--- src/rtl/loopback.sv ---
// loopback: UART 8N1 command/response endpoint (receiver, one-byte command parser, transmitter).
// Latency: a reply frame's start bit begins 2 clk after the ',' byte is accepted when tx is idle.
// Backpressure: rx never stalls; replies wait in a small tx queue and are dropped when it is full.
//
// Ports: clk (system clock), rst (synchronous, active-high), rx (serial in, idle high,
//        asynchronous to clk), tx (serial out, idle high).
// Build option: LOOPBACK_ECHO_EN -- echo every accepted byte ahead of any reply, with a
//        3-entry tx queue; when undefined only replies are sent, through a 1-entry buffer.

// loopback_fifo: small circular queue holding bytes waiting for the transmitter.
// Latency: a pushed entry is visible on dout the cycle after the push.
// Backpressure: pushes into a full queue are dropped unless a pop frees a slot in the same cycle.
module loopback_fifo #(
  parameter int W     = 8,
  parameter int DEPTH = 1
) (
  input  logic         clk,
  input  logic         rst,
  input  logic         push,
  input  logic [W-1:0] din,
  input  logic         pop,
  output logic [W-1:0] dout,
  output logic         empty
);
  localparam int PW = (DEPTH > 1) ? $clog2(DEPTH) : 1;
  localparam int CW = $clog2(DEPTH + 1);
  localparam logic [PW-1:0] LAST = PW'(DEPTH - 1);

  // Storage is sized to the pointer range so any pointer value is a legal index.
  logic [W-1:0]  mem [2**PW];
  logic [PW-1:0] wr_ptr, rd_ptr;
  logic [CW-1:0] count;
  logic          full, do_wr, do_rd;

  assign empty = (count == '0);
  assign full  = (count == CW'(DEPTH));
  assign do_rd = pop && !empty;
  assign do_wr = push && (!full || do_rd);
  assign dout  = mem[rd_ptr];

  always_ff @(posedge clk) begin
    if (rst) begin
      wr_ptr <= '0;
      rd_ptr <= '0;
      count  <= '0;
    end else begin
      if (do_wr) wr_ptr <= (wr_ptr == LAST) ? '0 : wr_ptr + 1'b1;
      if (do_rd) rd_ptr <= (rd_ptr == LAST) ? '0 : rd_ptr + 1'b1;
      count <= count + CW'(do_wr) - CW'(do_rd);
    end
  end

  always_ff @(posedge clk) begin
    if (do_wr) mem[wr_ptr] <= din;
  end
endmodule

module loopback #(
  parameter int         CLOCK_FREQUENCY = 50_000_000,
  parameter int         BAUD_RATE       = 115200,
  parameter logic [7:0] TEST_RESPONSE   = 8'h08,
  parameter logic [7:0] VERSION         = 8'h01
) (
  input  logic clk,
  input  logic rst,
  input  logic rx,
  output logic tx
);
  localparam int CLKS_PER_BIT = CLOCK_FREQUENCY / BAUD_RATE;
  localparam int CNT_W        = $clog2(CLKS_PER_BIT + 1);
  localparam logic [CNT_W-1:0] BIT_END  = CNT_W'(CLKS_PER_BIT - 1);
  localparam logic [CNT_W-1:0] HALF_END = CNT_W'(CLKS_PER_BIT / 2 - 1);
  localparam logic [7:0] COMMA = 8'h2C;
`ifdef LOOPBACK_ECHO_EN
  localparam int TXQ_DEPTH = 3;
`else
  localparam int TXQ_DEPTH = 1;
`endif

  typedef enum logic [1:0] {S_IDLE, S_START, S_DATA, S_STOP} uart_state_t;

  // rx synchronizer, preset to the idle level so reset never looks like a start bit.
  logic rx_meta, rx_sync;
  always_ff @(posedge clk) begin
    if (rst) begin
      rx_meta <= 1'b1;
      rx_sync <= 1'b1;
    end else begin
      rx_meta <= rx;
      rx_sync <= rx_meta;
    end
  end

  // ---------------- receiver ----------------
  uart_state_t      rx_state, rx_state_n;
  logic [CNT_W-1:0] rx_cnt, rx_cnt_n;
  logic [2:0]       rx_bit, rx_bit_n;
  logic [7:0]       rx_shift, rx_shift_n;
  logic             rx_vld, rx_vld_n;

  always_ff @(posedge clk) begin
    if (rst) begin
      rx_state <= S_IDLE;
      rx_cnt   <= '0;
      rx_bit   <= '0;
      rx_shift <= '0;
      rx_vld   <= 1'b0;
    end else begin
      rx_state <= rx_state_n;
      rx_cnt   <= rx_cnt_n;
      rx_bit   <= rx_bit_n;
      rx_shift <= rx_shift_n;
      rx_vld   <= rx_vld_n;
    end
  end

  always_comb begin
    rx_state_n = rx_state;
    rx_cnt_n   = rx_cnt + 1'b1;
    rx_bit_n   = rx_bit;
    rx_shift_n = rx_shift;
    rx_vld_n   = 1'b0;
    case (rx_state)
      S_IDLE: begin
        rx_cnt_n = '0;
        if (!rx_sync) rx_state_n = S_START;
      end
      S_START: if (rx_cnt == HALF_END) begin
        // Mid-start re-check; later samples then land mid-bit.
        rx_cnt_n   = '0;
        rx_bit_n   = '0;
        rx_state_n = rx_sync ? S_IDLE : S_DATA;
      end
      S_DATA: if (rx_cnt == BIT_END) begin
        rx_cnt_n   = '0;
        rx_shift_n = {rx_sync, rx_shift[7:1]};
        rx_bit_n   = rx_bit + 1'b1;
        if (rx_bit == 3'd7) rx_state_n = S_STOP;
      end
      S_STOP: if (rx_cnt == BIT_END) begin
        rx_cnt_n   = '0;
        rx_vld_n   = rx_sync;  // low stop bit: framing error, byte dropped
        rx_state_n = S_IDLE;
      end
      default: rx_state_n = S_IDLE;
    endcase
  end

  // ---------------- command parser ----------------
  logic [7:0] cmd, reply;
  logic       cmd_vld, reply_fire;

  assign reply_fire = rx_vld && (rx_shift == COMMA) && cmd_vld;

  always_comb begin
    reply = 8'h3F;
    case (cmd)
      8'h54: reply = TEST_RESPONSE;
      8'h56: reply = VERSION;
      default: reply = 8'h3F;
    endcase
  end

  always_ff @(posedge clk) begin
    if (rst) begin
      cmd     <= '0;
      cmd_vld <= 1'b0;
    end else if (rx_vld) begin
      if (rx_shift != COMMA) begin
        cmd     <= rx_shift;
        cmd_vld <= 1'b1;
      end else begin
        cmd_vld <= 1'b0;
      end
    end
  end

  // ---------------- tx queue ----------------
  logic       q_push, q_pop, q_empty;
  logic [7:0] q_din, q_dout;

`ifdef LOOPBACK_ECHO_EN
  // The reply is pushed one cycle after the ',' echo so it queues behind it.
  logic       reply_pend;
  logic [7:0] reply_hold;
  always_ff @(posedge clk) begin
    if (rst) begin
      reply_pend <= 1'b0;
      reply_hold <= '0;
    end else begin
      reply_pend <= reply_fire;
      if (reply_fire) reply_hold <= reply;
    end
  end
  assign q_push = rx_vld || reply_pend;
  assign q_din  = rx_vld ? rx_shift : reply_hold;
`else
  assign q_push = reply_fire;
  assign q_din  = reply;
`endif

  loopback_fifo #(.W(8), .DEPTH(TXQ_DEPTH)) u_txq (
    .clk   (clk),
    .rst   (rst),
    .push  (q_push),
    .din   (q_din),
    .pop   (q_pop),
    .dout  (q_dout),
    .empty (q_empty)
  );

  // ---------------- transmitter ----------------
  uart_state_t      tx_state, tx_state_n;
  logic [CNT_W-1:0] tx_cnt, tx_cnt_n;
  logic [2:0]       tx_bit, tx_bit_n;
  logic [7:0]       tx_shift, tx_shift_n;
  logic             tx_n;

  always_ff @(posedge clk) begin
    if (rst) begin
      tx_state <= S_IDLE;
      tx_cnt   <= '0;
      tx_bit   <= '0;
      tx_shift <= '0;
      tx       <= 1'b1;
    end else begin
      tx_state <= tx_state_n;
      tx_cnt   <= tx_cnt_n;
      tx_bit   <= tx_bit_n;
      tx_shift <= tx_shift_n;
      tx       <= tx_n;
    end
  end

  always_comb begin
    tx_state_n = tx_state;
    tx_cnt_n   = tx_cnt + 1'b1;
    tx_bit_n   = tx_bit;
    tx_shift_n = tx_shift;
    tx_n       = tx;
    q_pop      = 1'b0;
    case (tx_state)
      S_IDLE: begin
        tx_cnt_n = '0;
        tx_n     = 1'b1;
        if (!q_empty) begin
          q_pop      = 1'b1;
          tx_shift_n = q_dout;
          tx_n       = 1'b0;
          tx_state_n = S_START;
        end
      end
      S_START: if (tx_cnt == BIT_END) begin
        tx_cnt_n   = '0;
        tx_bit_n   = '0;
        tx_n       = tx_shift[0];
        tx_shift_n = {1'b0, tx_shift[7:1]};
        tx_state_n = S_DATA;
      end
      S_DATA: if (tx_cnt == BIT_END) begin
        tx_cnt_n = '0;
        if (tx_bit == 3'd7) begin
          tx_n       = 1'b1;
          tx_state_n = S_STOP;
        end else begin
          tx_n       = tx_shift[0];
          tx_shift_n = {1'b0, tx_shift[7:1]};
          tx_bit_n   = tx_bit + 1'b1;
        end
      end
      S_STOP: if (tx_cnt == BIT_END) begin
        tx_cnt_n = '0;
        // A queued byte starts straight after the stop bit, with no idle gap.
        if (!q_empty) begin
          q_pop      = 1'b1;
          tx_shift_n = q_dout;
          tx_n       = 1'b0;
          tx_state_n = S_START;
        end else begin
          tx_n       = 1'b1;
          tx_state_n = S_IDLE;
        end
      end
      default: tx_state_n = S_IDLE;
    endcase
  end
endmodule

--- config.mk ---
export PLATFORM = ihp-sg13g2
export DESIGN_NAME = loopback
export DESIGN_NICKNAME = d
export VERILOG_FILES = /design/src/rtl/loopback.sv
export SDC_FILE = /design/constraint.sdc
export NUM_CORES = 1
export LEC_CHECK = 0
export ABC_AREA = 1
export BUFFER_PORTS_ARGS = -buffer_cell sg13g2_buf_2
export CAP_MARGIN = 20
export CORE_MARGIN = 35
export CORE_UTILIZATION = 60
export DETAILED_ROUTE_END_ITERATION = 10
export GPL_TIMING_DRIVEN = 1
export HOLD_SLACK_MARGIN = 0.06
export PLACE_DENSITY = 0.79
export SLEW_MARGIN = 20
export SYNTH_ARGS = -nofsm -noshare
export SYNTH_HDL_FRONTEND = slang
export SYNTH_SLANG_ARGS = --single-unit
export TNS_END_PERCENT = 20
--- constraint.sdc ---
create_clock -name clk -period 2.4 [get_ports clk]
set_input_delay 0.12 -clock clk [delete_from_list [all_inputs] [get_ports clk]]
set_output_delay 0.12 -clock clk [all_outputs]
set_load 0.05 [all_outputs]
# Yosys cells after proc, flatten, opt, wreduce, memory -nomap -nowiden
# Memory sizes are Yosys's and may differ from the RTL's. A register that Yosys moved wholly into a read port is not among the register bits.
# Index checks and enable logic that the tools add are counted.
[word_totals] ff_bits=60 ram_bits=12 input_bits=3 out_inout_bits=1 word_cells=124 memories=1
[classes] addsub=8 n_eq_ne=26 mux=49 bitwise_logic=2 reduce_logical=21
[mem_list] memory="u_txq.mem" words=2 width=6 read_ports=1 rd_ports_with_merged_regs=1 write_ports=1 line="30" text="logic [W-1:0] mem [2**PW];"
[op_table] operator="2-to-1 mux 8 bit" count=5
[op_table] operator="case mux 8 bit (4 select lines)" count=1
[op_table] operator="2-to-1 mux 9 bit" count=3
[op_table] operator="case mux 9 bit (3 select lines)" count=1
[op_table] operator="2-to-1 mux 2 bit" count=11
[op_table] operator="!= test 2 bit, second input constant" count=10
[op_table] operator="adder 9 x 1 -> 9 bit, second input constant" count=2
[op_table] operator="== test 9 bit, second input constant" count=2
[op_table] operator="case mux 9 bit (2 select lines)" count=1
[op_table] operator="== test 8 x 7 -> 1 bit, second input constant" count=2
[op_table] operator="case mux 2 bit (4 select lines)" count=2
[op_table] operator="2-to-1 mux 1 bit" count=15
[op_table] operator="2-to-1 mux 3 bit" count=5
[op_table] operator="case mux 3 bit (2 select lines)" count=2
[op_table] operator="case mux 6 bit (2 select lines)" count=1
[op_table] operator="AND reduction 5 bit" count=2
[op_table] operator="== test 9 x 8 -> 1 bit, second input constant" count=1
[op_table] operator="== test 2 bit, second input constant" count=4
[op_table] operator="== test 8 x 6 -> 1 bit, second input constant" count=1
[op_table] operator="!= test 8 x 6 -> 1 bit, second input constant" count=1
[op_table] operator="AND reduction 4 bit" count=2
[op_table] operator="adder 3 x 1 -> 3 bit, second input constant" count=2
[op_table] operator="== test 3 bit, second input constant" count=2
[op_table] operator="AND reduction 3 bit" count=2
[op_table] operator="16 further kinds" count=26

# Depth between registers and ports, before layout
# Gate-level depths: netlist (run 1).
[logic_depth] ltp_word=8 ltp_mapped=9 depth_no_buf=9

# Modules after synthesis
# From an unflattened synthesis (run 1), not the netlist that was laid out.
[hier_totals] hier_cells=372 hier_area_um2=5931.2
[by_module_without_submodules] module="loopback" instances=1 cells_each=331 area_each_um2=5227.2 seq_area_each_um2=2792.4
[by_module_without_submodules] module="loopback_fifo" instances=1 cells_each=41 area_each_um2=704.0 seq_area_each_um2=440.9

# Worst setup path after synthesis (run 1)
# Ideal clock, no wire load.
[synth_timing] path_kind="flip-flop to flip-flop" from="register rx_cnt[0]" to="register rx_cnt[8]" setup_ns=0.119 arrival_time_ns=0.798 t_required_ns=2.281 setup_slack_ns=1.483 stages_incl_launch_ff=10 n_path_buf=0 synth_period_minus_slack_ns=0.917 cell_sequence="dfrbpq_1 nand2_1 inv_2 nand2_2 nor2b_2 nand3_1 nor2_2 nand3_1 nand2_1 nor2_1"
[synth_between] elab_chain_len=3 word_cells_on_any_way=6 classes_between="add/sub (1); eq/ne (2); mux (3)"
[synth_rtl] element="from (decl)" line="96" text="logic [CNT_W-1:0] rx_cnt, rx_cnt_n;"
[synth_rtl] element="from (signal assigned)" line="110" text="rx_cnt <= rx_cnt_n;"
[synth_rtl] element="adder 9 x 1 -> 9 bit, or another cell as far along" line="119" text="rx_cnt_n = rx_cnt + 1'b1;"
[synth_rtl] element="2-to-1 mux 9 bit, on equally long branches" line="128, 134, 140"
[synth_rtl] element="case mux 9 bit (3 select lines) (*)" line="123" text="case (rx_state)"
# Every way passes the cells marked *; elsewhere a longest branch is shown, timed or not.
# A chain may end at the register's enable or synchronous reset.

# Final worst setup path (run 1)
[layout_timing] from="register rx_state[1]" to="register rx_bit[0]"
[layout_between] elab_chain_len=3 word_cells_on_any_way=7 classes_between="eq/ne (4); mux (1); reduce/logical (2)"
[layout_rtl] element="from (decl)" line="95" text="uart_state_t rx_state, rx_state_n;"
[layout_rtl] element="from (signal assigned)" line="109" text="rx_state <= rx_state_n;"
[layout_rtl] element="== test 2 bit or == test 2 x 1 -> 1 bit (tied branches)" line="123"
[layout_rtl] element="!= test 2 bit (no line) or nonzero test 2 bit (tied branches)"
[layout_rtl] element="AND reduction 3 bit (no line)"
[layout_rtl] element="to (signal assigned)" line="111" text="rx_bit <= rx_bit_n;"
[layout_rtl] element="to (decl)" line="97" text="logic [2:0] rx_bit, rx_bit_n;"
# Parallel ways exist; a longest one is shown, timed or not.

==> key figures, run 1 <==
Drt
  • DRT Pass-1 Iters: 4
  • Wirelength per Cell: 16.3 um
  • DR vias/cell: 5.18
  • Post-route ant nets: 0
  • Via count: 2174
  • Initial DRC Count: 110
  • Wirelength, routed: 6.85 mm
  • Residual DRC: 0

Die
  • Core Region: 8050 um^2
  • Die H: 163 um
  • Die area: 26600 um^2
  • Tap cells: 0
  • Row count: 23
  • Die width: 163 um
  • Initial core utilization: 64.6%
  • Num ports: 4

Final layout
  • Final Core Density: 76.1%
  • Cell area after layout: 6130 um^2
  • P&R area growth vs syn: 17.8%
  • # diodes: 0
  • Fraction of layout cells with a size suffix above 1: 11.7%
  • Fin nets: 420
  • Non-filler cells, final: 420

Placed design
  • Setup WS pre-CTS: 1.25 ns
  • Port Buf Inserts: 3
  • Detail Placement HPWL: 5.11 mm
  • Cell count after placement: 396
  • Routability Congestion: 0.468
  • Dpl cell area: 5670 um^2

Status
  • Violated checks: max-fanout violations
  • Outcome: finished with violations

Timing
  • RSZ-0062 raised after global routing: no
  • Final Worst Setup Slack: 1.23 ns
  • Max-fanout violation count: 1
  • Final hold vios: 0
  • Setup Skew: 0.00225 ns
  • Relative slew slack: 89.9%
  • Fin Hold WS: 0.270 ns
  • Achievable clock frequency: 858 MHz
  • Worst Tran Pin Value: 0.253 ns
  • Max Slew Vio Count: 0
  • Setup TNS: 0 ns
  • Fin crit period: 1.17 ns
  • Period utilization: 48.6%
  • Setup-violating endpoint count in the final report: 0

Global route
  • Total global routing overflow: 0
  • First-pass GRT wire length: 11.8 mm
  • Gr usage total: 3.81%
  • Vias in the first global route: 2164
  • Largest net degree at the start of global routing: 17
  • Initial antenna violation count: 0

Power
  • Pwr Density: 370 nW/um^2
  • Power, Total: 2.26 mW
  • P_leak: 147 nW
  • VDD IR-drop max: 4.92 mV

Critical path
  • Internal reg-to-reg setup slack: 1.23 ns
  • Worst setup SP type: flop
  • Worst endpoint required time: 2.59 ns
  • CP endpoint kind: flop
  • WS Path Type: flop to flop
  • Worst Path Max Fanout: 7
  • WP data arrival: 1.36 ns

Yosys
  • Synth Cell Area: 5200 um^2
  • Register area share after synthesis: 55.6%
  • Ys flop type: dfrbpq_1
  • Syn. warnings: 3
  • Syn Area/Cell: 15.7 um^2
  • Syn Inst Count: 331
  • FF+latch count, synth: 59
  • Post-synth cell types: 28

Clock tree
  • Root buf cell: buf_4
  • Cts bufs inserted: 17
  • Number of hold buffers added after cts: 2
  • CTS H-tree depth: 4
  • TritonCTS clock tree: built
  • Worst-case clock buffer depth: 2
  • Clock sinks: 59
  • Clk Latency, worst-skew pair: 0.33 ns
  • Post-CTS Setup Bufs: 0
  • Clk slew on worst S/H paths: 0.03 ns
  • Post-CTS sizing: 0

Flow run
  • Max-cap violations: 0

Worst hold path
  • Hold/Removal Path Class: flop to flop
## area by class of cell
type / instances / area (um^2)
Clock buffer: 17 / 392
Clock inverter: 5 / 27.2
Fill cell: 371 / 1930
Inverter: 42 / 238
Multi-Input combinational cell: 223 / 2020
Sequential cell: 59 / 2890
Tie cell: 59 / 428
Timing Repair Buffer: 15 / 132
## path summary, 6_finish.rpt
path,cells after the start,from,end
worst max-delay path,6,rx_state[1],rx_bit[0]
worst min-delay path,1,rx_meta,rx_sync
worst max register to register,6,rx_state[1],rx_bit[0]
worst min register to register,1,rx_meta,rx_sync
## where the power goes
| part | internal, mW | switching, mW |
|---|---|---|
| Clock | 0.507 | 0.271 |
| Combinational | 0.0426 | 0.0759 |
| Sequential | 1.35 | 0.0151 |
## routing by layer
| layer | GRT usage, % | up-vias | wire [um] |
|---|---|---|---|
| Metal1 | - | 1248 | - |
| Metal2 | 10.3 | 903 | 4100 |
| Metal3 | 5.49 | 23 | 2650 |
| Metal4 | 0 | 0 | 101 |
| Metal5 | 0 | - | 0 |
## flip-flops by register name, indices dropped and copies added (netlist names)
register	count
rx_cnt	9
tx_cnt	9
cmd	8
rx_shift	8
tx_shift	6
rx_bit	3
tx_bit	3
u_txq.mem	3
rx_state	2
tx_state	2
cmd_vld	1
rx_meta	1
rx_sync	1
rx_vld	1
tx	1
u_txq.count	1
## worst max-delay path, cell delays in order, from the launching register on
cell	delay, ns
dfrbpq_1	0.23
inv_1	0.09
nor2_2	0.11
nand3_1	0.23
inv_1	0.19
o21ai_1	0.09
a21oi_1	0.08
## cell usage in the layout (no fill, tap or decap), types with 5 or more instances in the layout
master    Yosys  layout
tiehi         1      59
buf_1         4      10
nor3_1       16      16
buf_8         0      16
nand2_1      44      44
nor2b_1       7       7
nand2_2      10      10
dfrbpq_1     59      59
inv_2         5       5
inv_1        37      42
nor2_1       38      38
nor4_1        5       5
nand3_1      15      15
o21ai_1      23      23
a21oi_1      34      34
## kinds of logic (layout without fill, tap and decap cells)
logic type / Yosys count / in the layout / share of synthesized area [%]
AOI/OAI and AO/OA: 63 / 63 / 11.4
xor gates and xnor gates: 3 / 3 / 0.837
buffers and inverters: 48 / 79 / 5.48
DFF: 59 / 59 / 55.6
muxes: 2 / 2 / 0.698
other: 1 / 59 / 0.140
and+or+nand+nor: 155 / 155 / 25.9
## synth_stat cells (5+ instances only)
library cell   n  share of area, %
nand3_1       15               2.6
o21ai_1       23               4.0
inv_1         37               3.9
nor4_1         5               1.0
nand2_1       44               6.1
nor2_1        38               5.3
inv_2          5              0.70
nor2b_1        7               1.2
a21oi_1       34               5.9
dfrbpq_1      59                56
nor3_1        16               2.8
nand2_2       10               2.1
(Power assumes the default switching activity.)
==> run 2, diff against run 1 <==
- ABC_AREA: 1 -> 0
- clock period: 2.4 -> 1.16 ns (I/O delays scaled with it)
==> run 2 against run 1 <==
The flow still finishes with violations (max-fanout violations). First-iteration DRC count is 24% higher. Count of clock-buffer cells in the layout stayed put. Final cell count is 1.2% higher. Combinational power is 48% lower. Critical path depth is 1 lower. Power is 96% higher. Synthesized cell count is 6.9% lower. Clock power is 110% higher.
==> key figures, run 2 <==
Timing
  • Worst Tran Pin Value: 0.268 ns (+0.0143 ns)
  • Fin Hold WS: 0.253 ns (-0.0165 ns)
  • Relative slew slack: 89.3% (-0.57 points)
  • Max Slew Vio Count: 0 (unchanged)
  • Max-fanout violation count: 1 (unchanged)
  • Final Worst Setup Slack: 0.0382 ns (-1.20 ns)
  • Setup TNS: 0 ns (unchanged)
  • RSZ-0062 raised after global routing: yes
  • Setup-violating endpoint count in the final report: 0 (unchanged)
  • Achievable clock frequency: 891 MHz (+3.9%)
  • Fin crit period: 1.12 ns (-0.0434 ns)
  • Setup Skew: 0.00316 ns (+0.000911 ns)
  • Final hold vios: 0 (unchanged)
  • Period utilization: 96.7% (+48 points)

Critical path
  • Worst setup SP type: flop
  • WS Path Type: flop to flop
  • Worst Setup EP: tx_shift[3]
  • Worst endpoint required time: 1.37 ns (-1.22 ns)
  • Internal reg-to-reg setup slack: 0.04 ns (-1.20 ns)
  • WP data arrival: 1.33 ns (-0.03 ns)
  • Worst Path Max Fanout: 7 (unchanged)
  • Cells on worst reg2reg path: 5 (-1)
  • CP endpoint kind: flop
  • RR Endpoint: tx_shift[3]
  • Worst r2r src: tx_state[0]
  • Worst Setup SP: tx_state[0]

Yosys
  • Ys flop type: dfrbpq_1
  • Area share of the largest cell type after synthesis: 53.6% (-2.0 points)
  • Post-synth cell types: 32 (+14%)
  • Register area share after synthesis: 53.6% (-2.0 points)
  • FF+latch count, synth: 59 (unchanged)
  • Most common cell in the netlist: dfrbpq_1
  • Synth Cell Area: 5390 um^2 (+3.7%)
  • Syn. warnings: 3 (unchanged)
  • Area leader, netlist: dfrbpq_1
  • Syn Area/Cell: 17.5 um^2 (+11%)
  • Synth area leaders: dfrbpq_1, mux2_1, nor2_1
  • Syn Inst Count: 308 (-6.9%)
  • Commonest cells post-synth: dfrbpq_1, nor2_1, nand2_1, a21oi_1, mux2_1

Die
  • Num ports: 4 (unchanged)
  • Tap cells: 0 (unchanged)
  • Die width: 165 um (+1.1%)
  • Core Region: 8580 um^2 (+6.5%)
  • Initial core utilization: 62.9% (-1.7 points)
  • Row count: 24 (+4.3%)
  • Die H: 165 um (+1.1%)
  • Die area: 27200 um^2 (+2.1%)

Global route
  • Gr usage total: 4.15% (+0.34 points)
  • Total global routing overflow: 0 (unchanged)
  • Vias in the first global route: 2308 (+6.7%)
  • Largest net degree at the start of global routing: 17 (unchanged)
  • Initial antenna violation count: 0 (unchanged)
  • First-pass GRT wire length: 13.0 mm (+10%)

Drt
  • Post-route ant nets: 0 (unchanged)
  • Initial DRC Count: 136 (+24%)
  • Wirelength, routed: 7.84 mm (+14%)
  • DRT Pass-1 Iters: 4 (unchanged)
  • Wirelength per Cell: 18.4 um (+13%)
  • Residual DRC: 0 (unchanged)
  • Via count: 2304 (+6.0%)
  • DR vias/cell: 5.42 (+4.7%)

Final layout
  • Most common cell after layout, fill and taps aside: tiehi
  • Non-filler cells, final: 425 (+1.2%)
  • Commonest cells after routing, fill and taps aside: tiehi, dfrbpq_1, buf_1
  • Fin nets: 425 (+1.2%)
  • # diodes: 0 (unchanged)
  • Cell area after layout: 6540 um^2 (+6.7%)
  • Fraction of layout cells with a size suffix above 1: 8.94% (-2.7 points)
  • P&R area growth vs syn: 21.2%
  • Biggest regs: rx_cnt (9), tx_cnt (9)

Clock tree
  • Clk slew on worst S/H paths: 0.03 ns (about the same)
  • Root buf cell: buf_4
  • Cts bufs inserted: 17 (unchanged)
  • CTS H-tree depth: 4 (unchanged)
  • Clock sinks: 59 (unchanged)
  • Clk Latency, worst-skew pair: 0.33 ns (about the same)
  • TritonCTS clock tree: built
  • Worst-case clock buffer depth: 2 (unchanged)

Worst hold path
  • Hold/Removal Path Class: input pin to flop

Placed design
  • Routability Congestion: 0.466 (-0.38%)
  • Detail Placement HPWL: 5.67 mm (+11%)
  • Setup WS pre-CTS: 0.0209 ns (-1.23 ns)
  • Dpl cell area: 5990 um^2 (+5.6%)
  • Port Buf Inserts: 3 (unchanged)
  • Cell count after placement: 393 (-0.76%)

Power
  • VDD IR-drop max: 4.58 mV (-6.8%)
  • P_leak: 163 nW (+11%)
  • Pwr Density: 679 nW/um^2 (+84%)

Status
  • Violated checks: max-fanout violations
  • Outcome: finished with violations

Flow run
  • Max-cap violations: 0 (unchanged)
run 2: metrics by stage:
stage / power [mW] / utilization (%)
after floorplan: 2.82 / -
after global routing: 4.56 / 76.2
after global placement: 2.83 / 69.8
after CTS: 4.46 / 75.3
final: 4.44 / 76.2
after detailed placement: 2.83 / 69.8
run 2: per-layer routing:
layer   wire, um  GRT usage [%]
Metal3      3160           6.03
Metal4       123              0
Metal2      4550           11.1
Metal5         0              0
run 2: what timing repair did:
action                                  4_1_cts  5_1_grt
pin swaps                                     0        6
setup buffers                                 2        6
endpoints found under the setup margin        2       29
hold buffers                                  2        0
resized for setup                             0       11
hold endpoints to repair                      6        0
run 2: final cells by class:
type,count,area [um^2]
Sequential cell,59,2900
Multi-Input combinational cell,224,2340
Fill cell,369,2040
Tie cell,59,428
Clock buffer,17,392
Timing Repair Buffer,49,385
Inverter,12,65.3
Clock inverter,5,27.2
run 2: kinds of logic (layout without fill, tap and decap cells):
logic type / after synthesis / count (layout) / synth area share, %
xor+xnor: 18 / 18 / 4.84
flops: 59 / 59 / 53.6
other cells: 1 / 59 / 0.135
buf+inv: 24 / 83 / 3.33
mux: 19 / 19 / 6.39
compound gates: 38 / 38 / 6.96
simple gates: 149 / 149 / 24.8
run 2: where the power goes:
part	internal, mW	total, mW	switching (mW)
Clock	1.05	1.63	0.576
Sequential	2.75	2.75	0.00248
Combinational	0.0155	0.0622	0.0467
Total	3.81	4.44	0.625
run 2: worst min path at each step:
stage	from	end	slack, ns	cells after the start
6_report	rx	rx_meta	0.25	3
3_3_place_gp	rx	rx_meta	0.22	2
5_1_grt	rx	rx_meta	0.24	3
3_5_place_dp	rx	rx_meta	0.22	2
4_1_cts	rx	rx_meta	0.24	3
2_1_floorplan	rx	rx_meta	0.16	1
run 2: critical path, cell delays in order (launching register included):
cell	delay [ns]
dfrbpq_1	0.25
inv_1	0.11
nor4_1	0.21
a21oi_2	0.13
nand2_2	0.11
mux2_1	0.19
==> run 3, diff against run 2 <==
- CELL_PAD_IN_SITES_DETAIL_PLACEMENT: default -> 1
- CELL_PAD_IN_SITES_GLOBAL_PLACEMENT: default -> 2
- CORE_UTILIZATION: 60 -> 43
- PLACE_DENSITY: 0.79 -> 0.8
==> run 3 against run 2 <==
The flow still finishes with violations (max-fanout violations). Sequential share of layout area fell by 0.16 points. Worst hold slack improved by 0.014 ns. Design area rose by 0.36%. Critical endpoint is now u_txq.mem[0][0]. Worst setup slack improved by 0.015 ns. Sequential power barely moved. Final cell count rose by 0.24%. Fmax rose by 1.4%. Largest cell class unchanged. Global-route usage fell by 0.49 points. Critical path type unchanged.
==> key figures, run 3 (synthesis results as in run 2) <==
Status
  • Outcome: finished with violations
  • Violated checks: max-fanout violations

Clock tree
  • Clk slew on worst S/H paths: 0.03 ns (about the same)
  • Worst-case clock buffer depth: 2 (unchanged)
  • Clock sinks: 59 (unchanged)
  • TritonCTS clock tree: built
  • Clk Latency, worst-skew pair: 0.33 ns (about the same)
  • CTS H-tree depth: 4 (unchanged)
  • Cts bufs inserted: 17 (unchanged)
  • Root buf cell: buf_4

Final layout
  • Fraction of layout cells with a size suffix above 1: 8.69% (-0.26 points)
  • # diodes: 0 (unchanged)
  • Fin nets: 426 (+0.24%)
  • P&R area growth vs syn: 21.6%
  • Filler Cell Count: 783 (+110%)
  • Commonest cells after routing, fill and taps aside: tiehi, dfrbpq_1, buf_1
  • Most common cell after layout, fill and taps aside: tiehi
  • Biggest regs: rx_cnt (9), tx_cnt (9)

Worst hold path
  • Hold/Removal Path Class: input pin to flop
  • HP Start: rx

Power
  • Internal power: 3.81 mW (about the same)
  • Part of the power in the clock network: 37.1% (+0.5 points)
  • Flop pwr share: 61.5% (-0.5 points)
  • VDD IR-drop max: 5.43 mV (+18%)
  • P_leak: 321 nW (+96%)
  • Power, Total: 4.47 mW (+0.76%)
  • Comb power frac: 1.3% (about the same)
  • Sw frac: 14.8% (+0.68 points)
  • Pwr Density: 682 nW/um^2 (+0.40%)
  • Sw power: 660 uW (+5.6%)

Critical path
  • CP endpoint kind: flop
  • Worst r2r src: tx_cnt[4]
  • Worst setup SP type: flop
  • WP data arrival: 1.32 ns (about the same)
  • Worst Setup SP: tx_cnt[4]
  • CP max-delay cell: nor4_2
  • WS Path Type: flop to flop
  • Worst endpoint required time: 1.37 ns (about the same)
  • Crit-path max cell delay: 0.21 ns (-0.04 ns)
  • Critical-path cell list: nand2_2 > nor4_2 > nand4_1 > a21o_1 > mux2_1
  • Delay-heaviest family, CP: simple AND/OR/NAND/NOR gates
  • CP bufs+invs: 0 (-1)
  • Worst Path Max Fanout: 4 (-3)

Global route
  • Largest net degree at the start of global routing: 17 (unchanged)
  • Initial antenna violation count: 0 (unchanged)
  • Metal3 usage in global routing: 5.87% (-0.16 points)
  • Vias in the first global route: 2414 (+4.6%)
  • Total global routing overflow: 0 (unchanged)
  • Gr usage total: 3.66% (-0.49 points)
  • GR Util Metal4: 0% (unchanged)
  • Busiest layer in global routing: Metal2
  • Metal2 usage: 9.12% (-2.0 points)
  • First-pass GRT wire length: 14.2 mm (+9.6%)

Placed design
  • Routability Congestion: 0.458 (-1.8%)
  • Detail Placement HPWL: 6.34 mm (+12%)
  • Port Buf Inserts: 3 (unchanged)

Timing
  • Max-fanout violation count: 1 (unchanged)
  • Fin crit period: 1.11 ns (-0.0155 ns)
  • Fin Hold WS: 0.267 ns (+0.0136 ns)
  • Setup Skew: 0.00612 ns (+0.00296 ns)
  • Achievable clock frequency: 904 MHz (+1.4%)
  • Period utilization: 95.4% (-1.3 points)
  • Max Slew Vio Count: 0 (unchanged)
  • RSZ-0062 raised after global routing: yes
  • Setup-violating endpoint count in the final report: 0 (unchanged)
  • Worst Tran Pin Value: 0.290 ns (+0.0220 ns)
  • Relative slew slack: 88.4% (-0.88 points)
  • Final hold vios: 0 (unchanged)

Drt
  • Metal4 Wirelength: 30 um (-76%)
  • Initial DRC Count: 57 (-58%)
  • Via count: 2290 (-0.61%)
  • Wirelength per Cell: 20.5 um (+11%)
  • Metal2 Wirelength: 5.01 mm (+10%)
  • DRT Pass-1 Iters: 4 (unchanged)
  • Wirelength, routed: 8.75 mm (+12%)
  • Residual DRC: 0 (unchanged)
  • Metal3 WL: 3.71 mm (+17%)
  • DR vias/cell: 5.38 (-0.84%)
  • Post-route ant nets: 0 (unchanged)

Die
  • Tap cells: 0 (unchanged)
  • Core Region: 11800 um^2 (+38%)
  • Die width: 182 um (+10%)
  • Die H: 182 um (+10%)
  • Die area: 33100 um^2 (+22%)
  • Row count: 28 (+17%)
  • Num ports: 4 (unchanged)
  • Initial core utilization: 45.6% (-17 points)

Flow run
  • Max-cap violations: 0 (unchanged)
[run 3: worst min-delay path: stages]
cell,delay [ns]
dlygate4sd3_1,0.35
buf_2,0.07
or2_1,0.06
[run 3: through the flow]
step | cell area, um^2 | setup TNS [ns] | util (%) | cells | setup WS [ns]
finish | 6560 | 0 | 55.4 | 426 | 0.0536
global route | 6560 | -0.106 | 55.4 | 426 | -0.0301
CTS | 6490 | 0 | 54.8 | 420 | 0.000758
detailed placement | 6030 | 0 | 50.9 | 395 | 0.0159
global placement | 6030 | 0 | 50.9 | 395 | 0.0576
floorplan | 5820 | 0 | - | 366 | 0.0993
[run 3: final cells by class]
cell class / count / area (um^2) / share of cell area [%]
clock buffers: 17 / 392 / 5.98
clock inverters: 5 / 27.2 / 0.415
inverters: 12 / 65.3 / 0.996
multi-input cells: 224 / 2340 / 35.7
flip-flops and latches: 59 / 2900 / 44.1
tie cells: 59 / 428 / 6.53
repair buffers: 50 / 410 / 6.25
[run 3: path summary, 6_finish.rpt]
kind,endpoint,slack [ns],cells past startpoint
max,u_txq.mem[0][0],0.05,5
min,rx_meta,0.27,3
max reg2reg,u_txq.mem[0][0],0.05,5
min reg2reg,rx_sync,0.28,1
[run 3: timing repair]
item                                    4_1_cts  5_1_grt
pin swaps                                     1       10
hold endpoints to repair                      5        0
endpoints found under the setup margin        3       27
hold buffers                                  2        0
setup buffers                                 1        6
gates resized for setup                       0        9
[run 3: power by group through the flow]
stage | clock network (mW) | registers, mW | logic [mW]
CTS | 1.70 | 2.75 | 0.0579
global route | 1.79 | 2.75 | 0.0702
finish | 1.66 | 2.75 | 0.0603
floorplan | 0 | 2.78 | 0.0414
detailed placement | 0 | 2.78 | 0.0537
global placement | 0 | 2.78 | 0.0532
[run 3: per-layer routing]
layer | vias up | share of wire, %
Metal5 | - | 0
Metal4 | 0 | 0.34
Metal3 | 10 | 42
Metal2 | 1013 | 57
Metal1 | 1267 | -
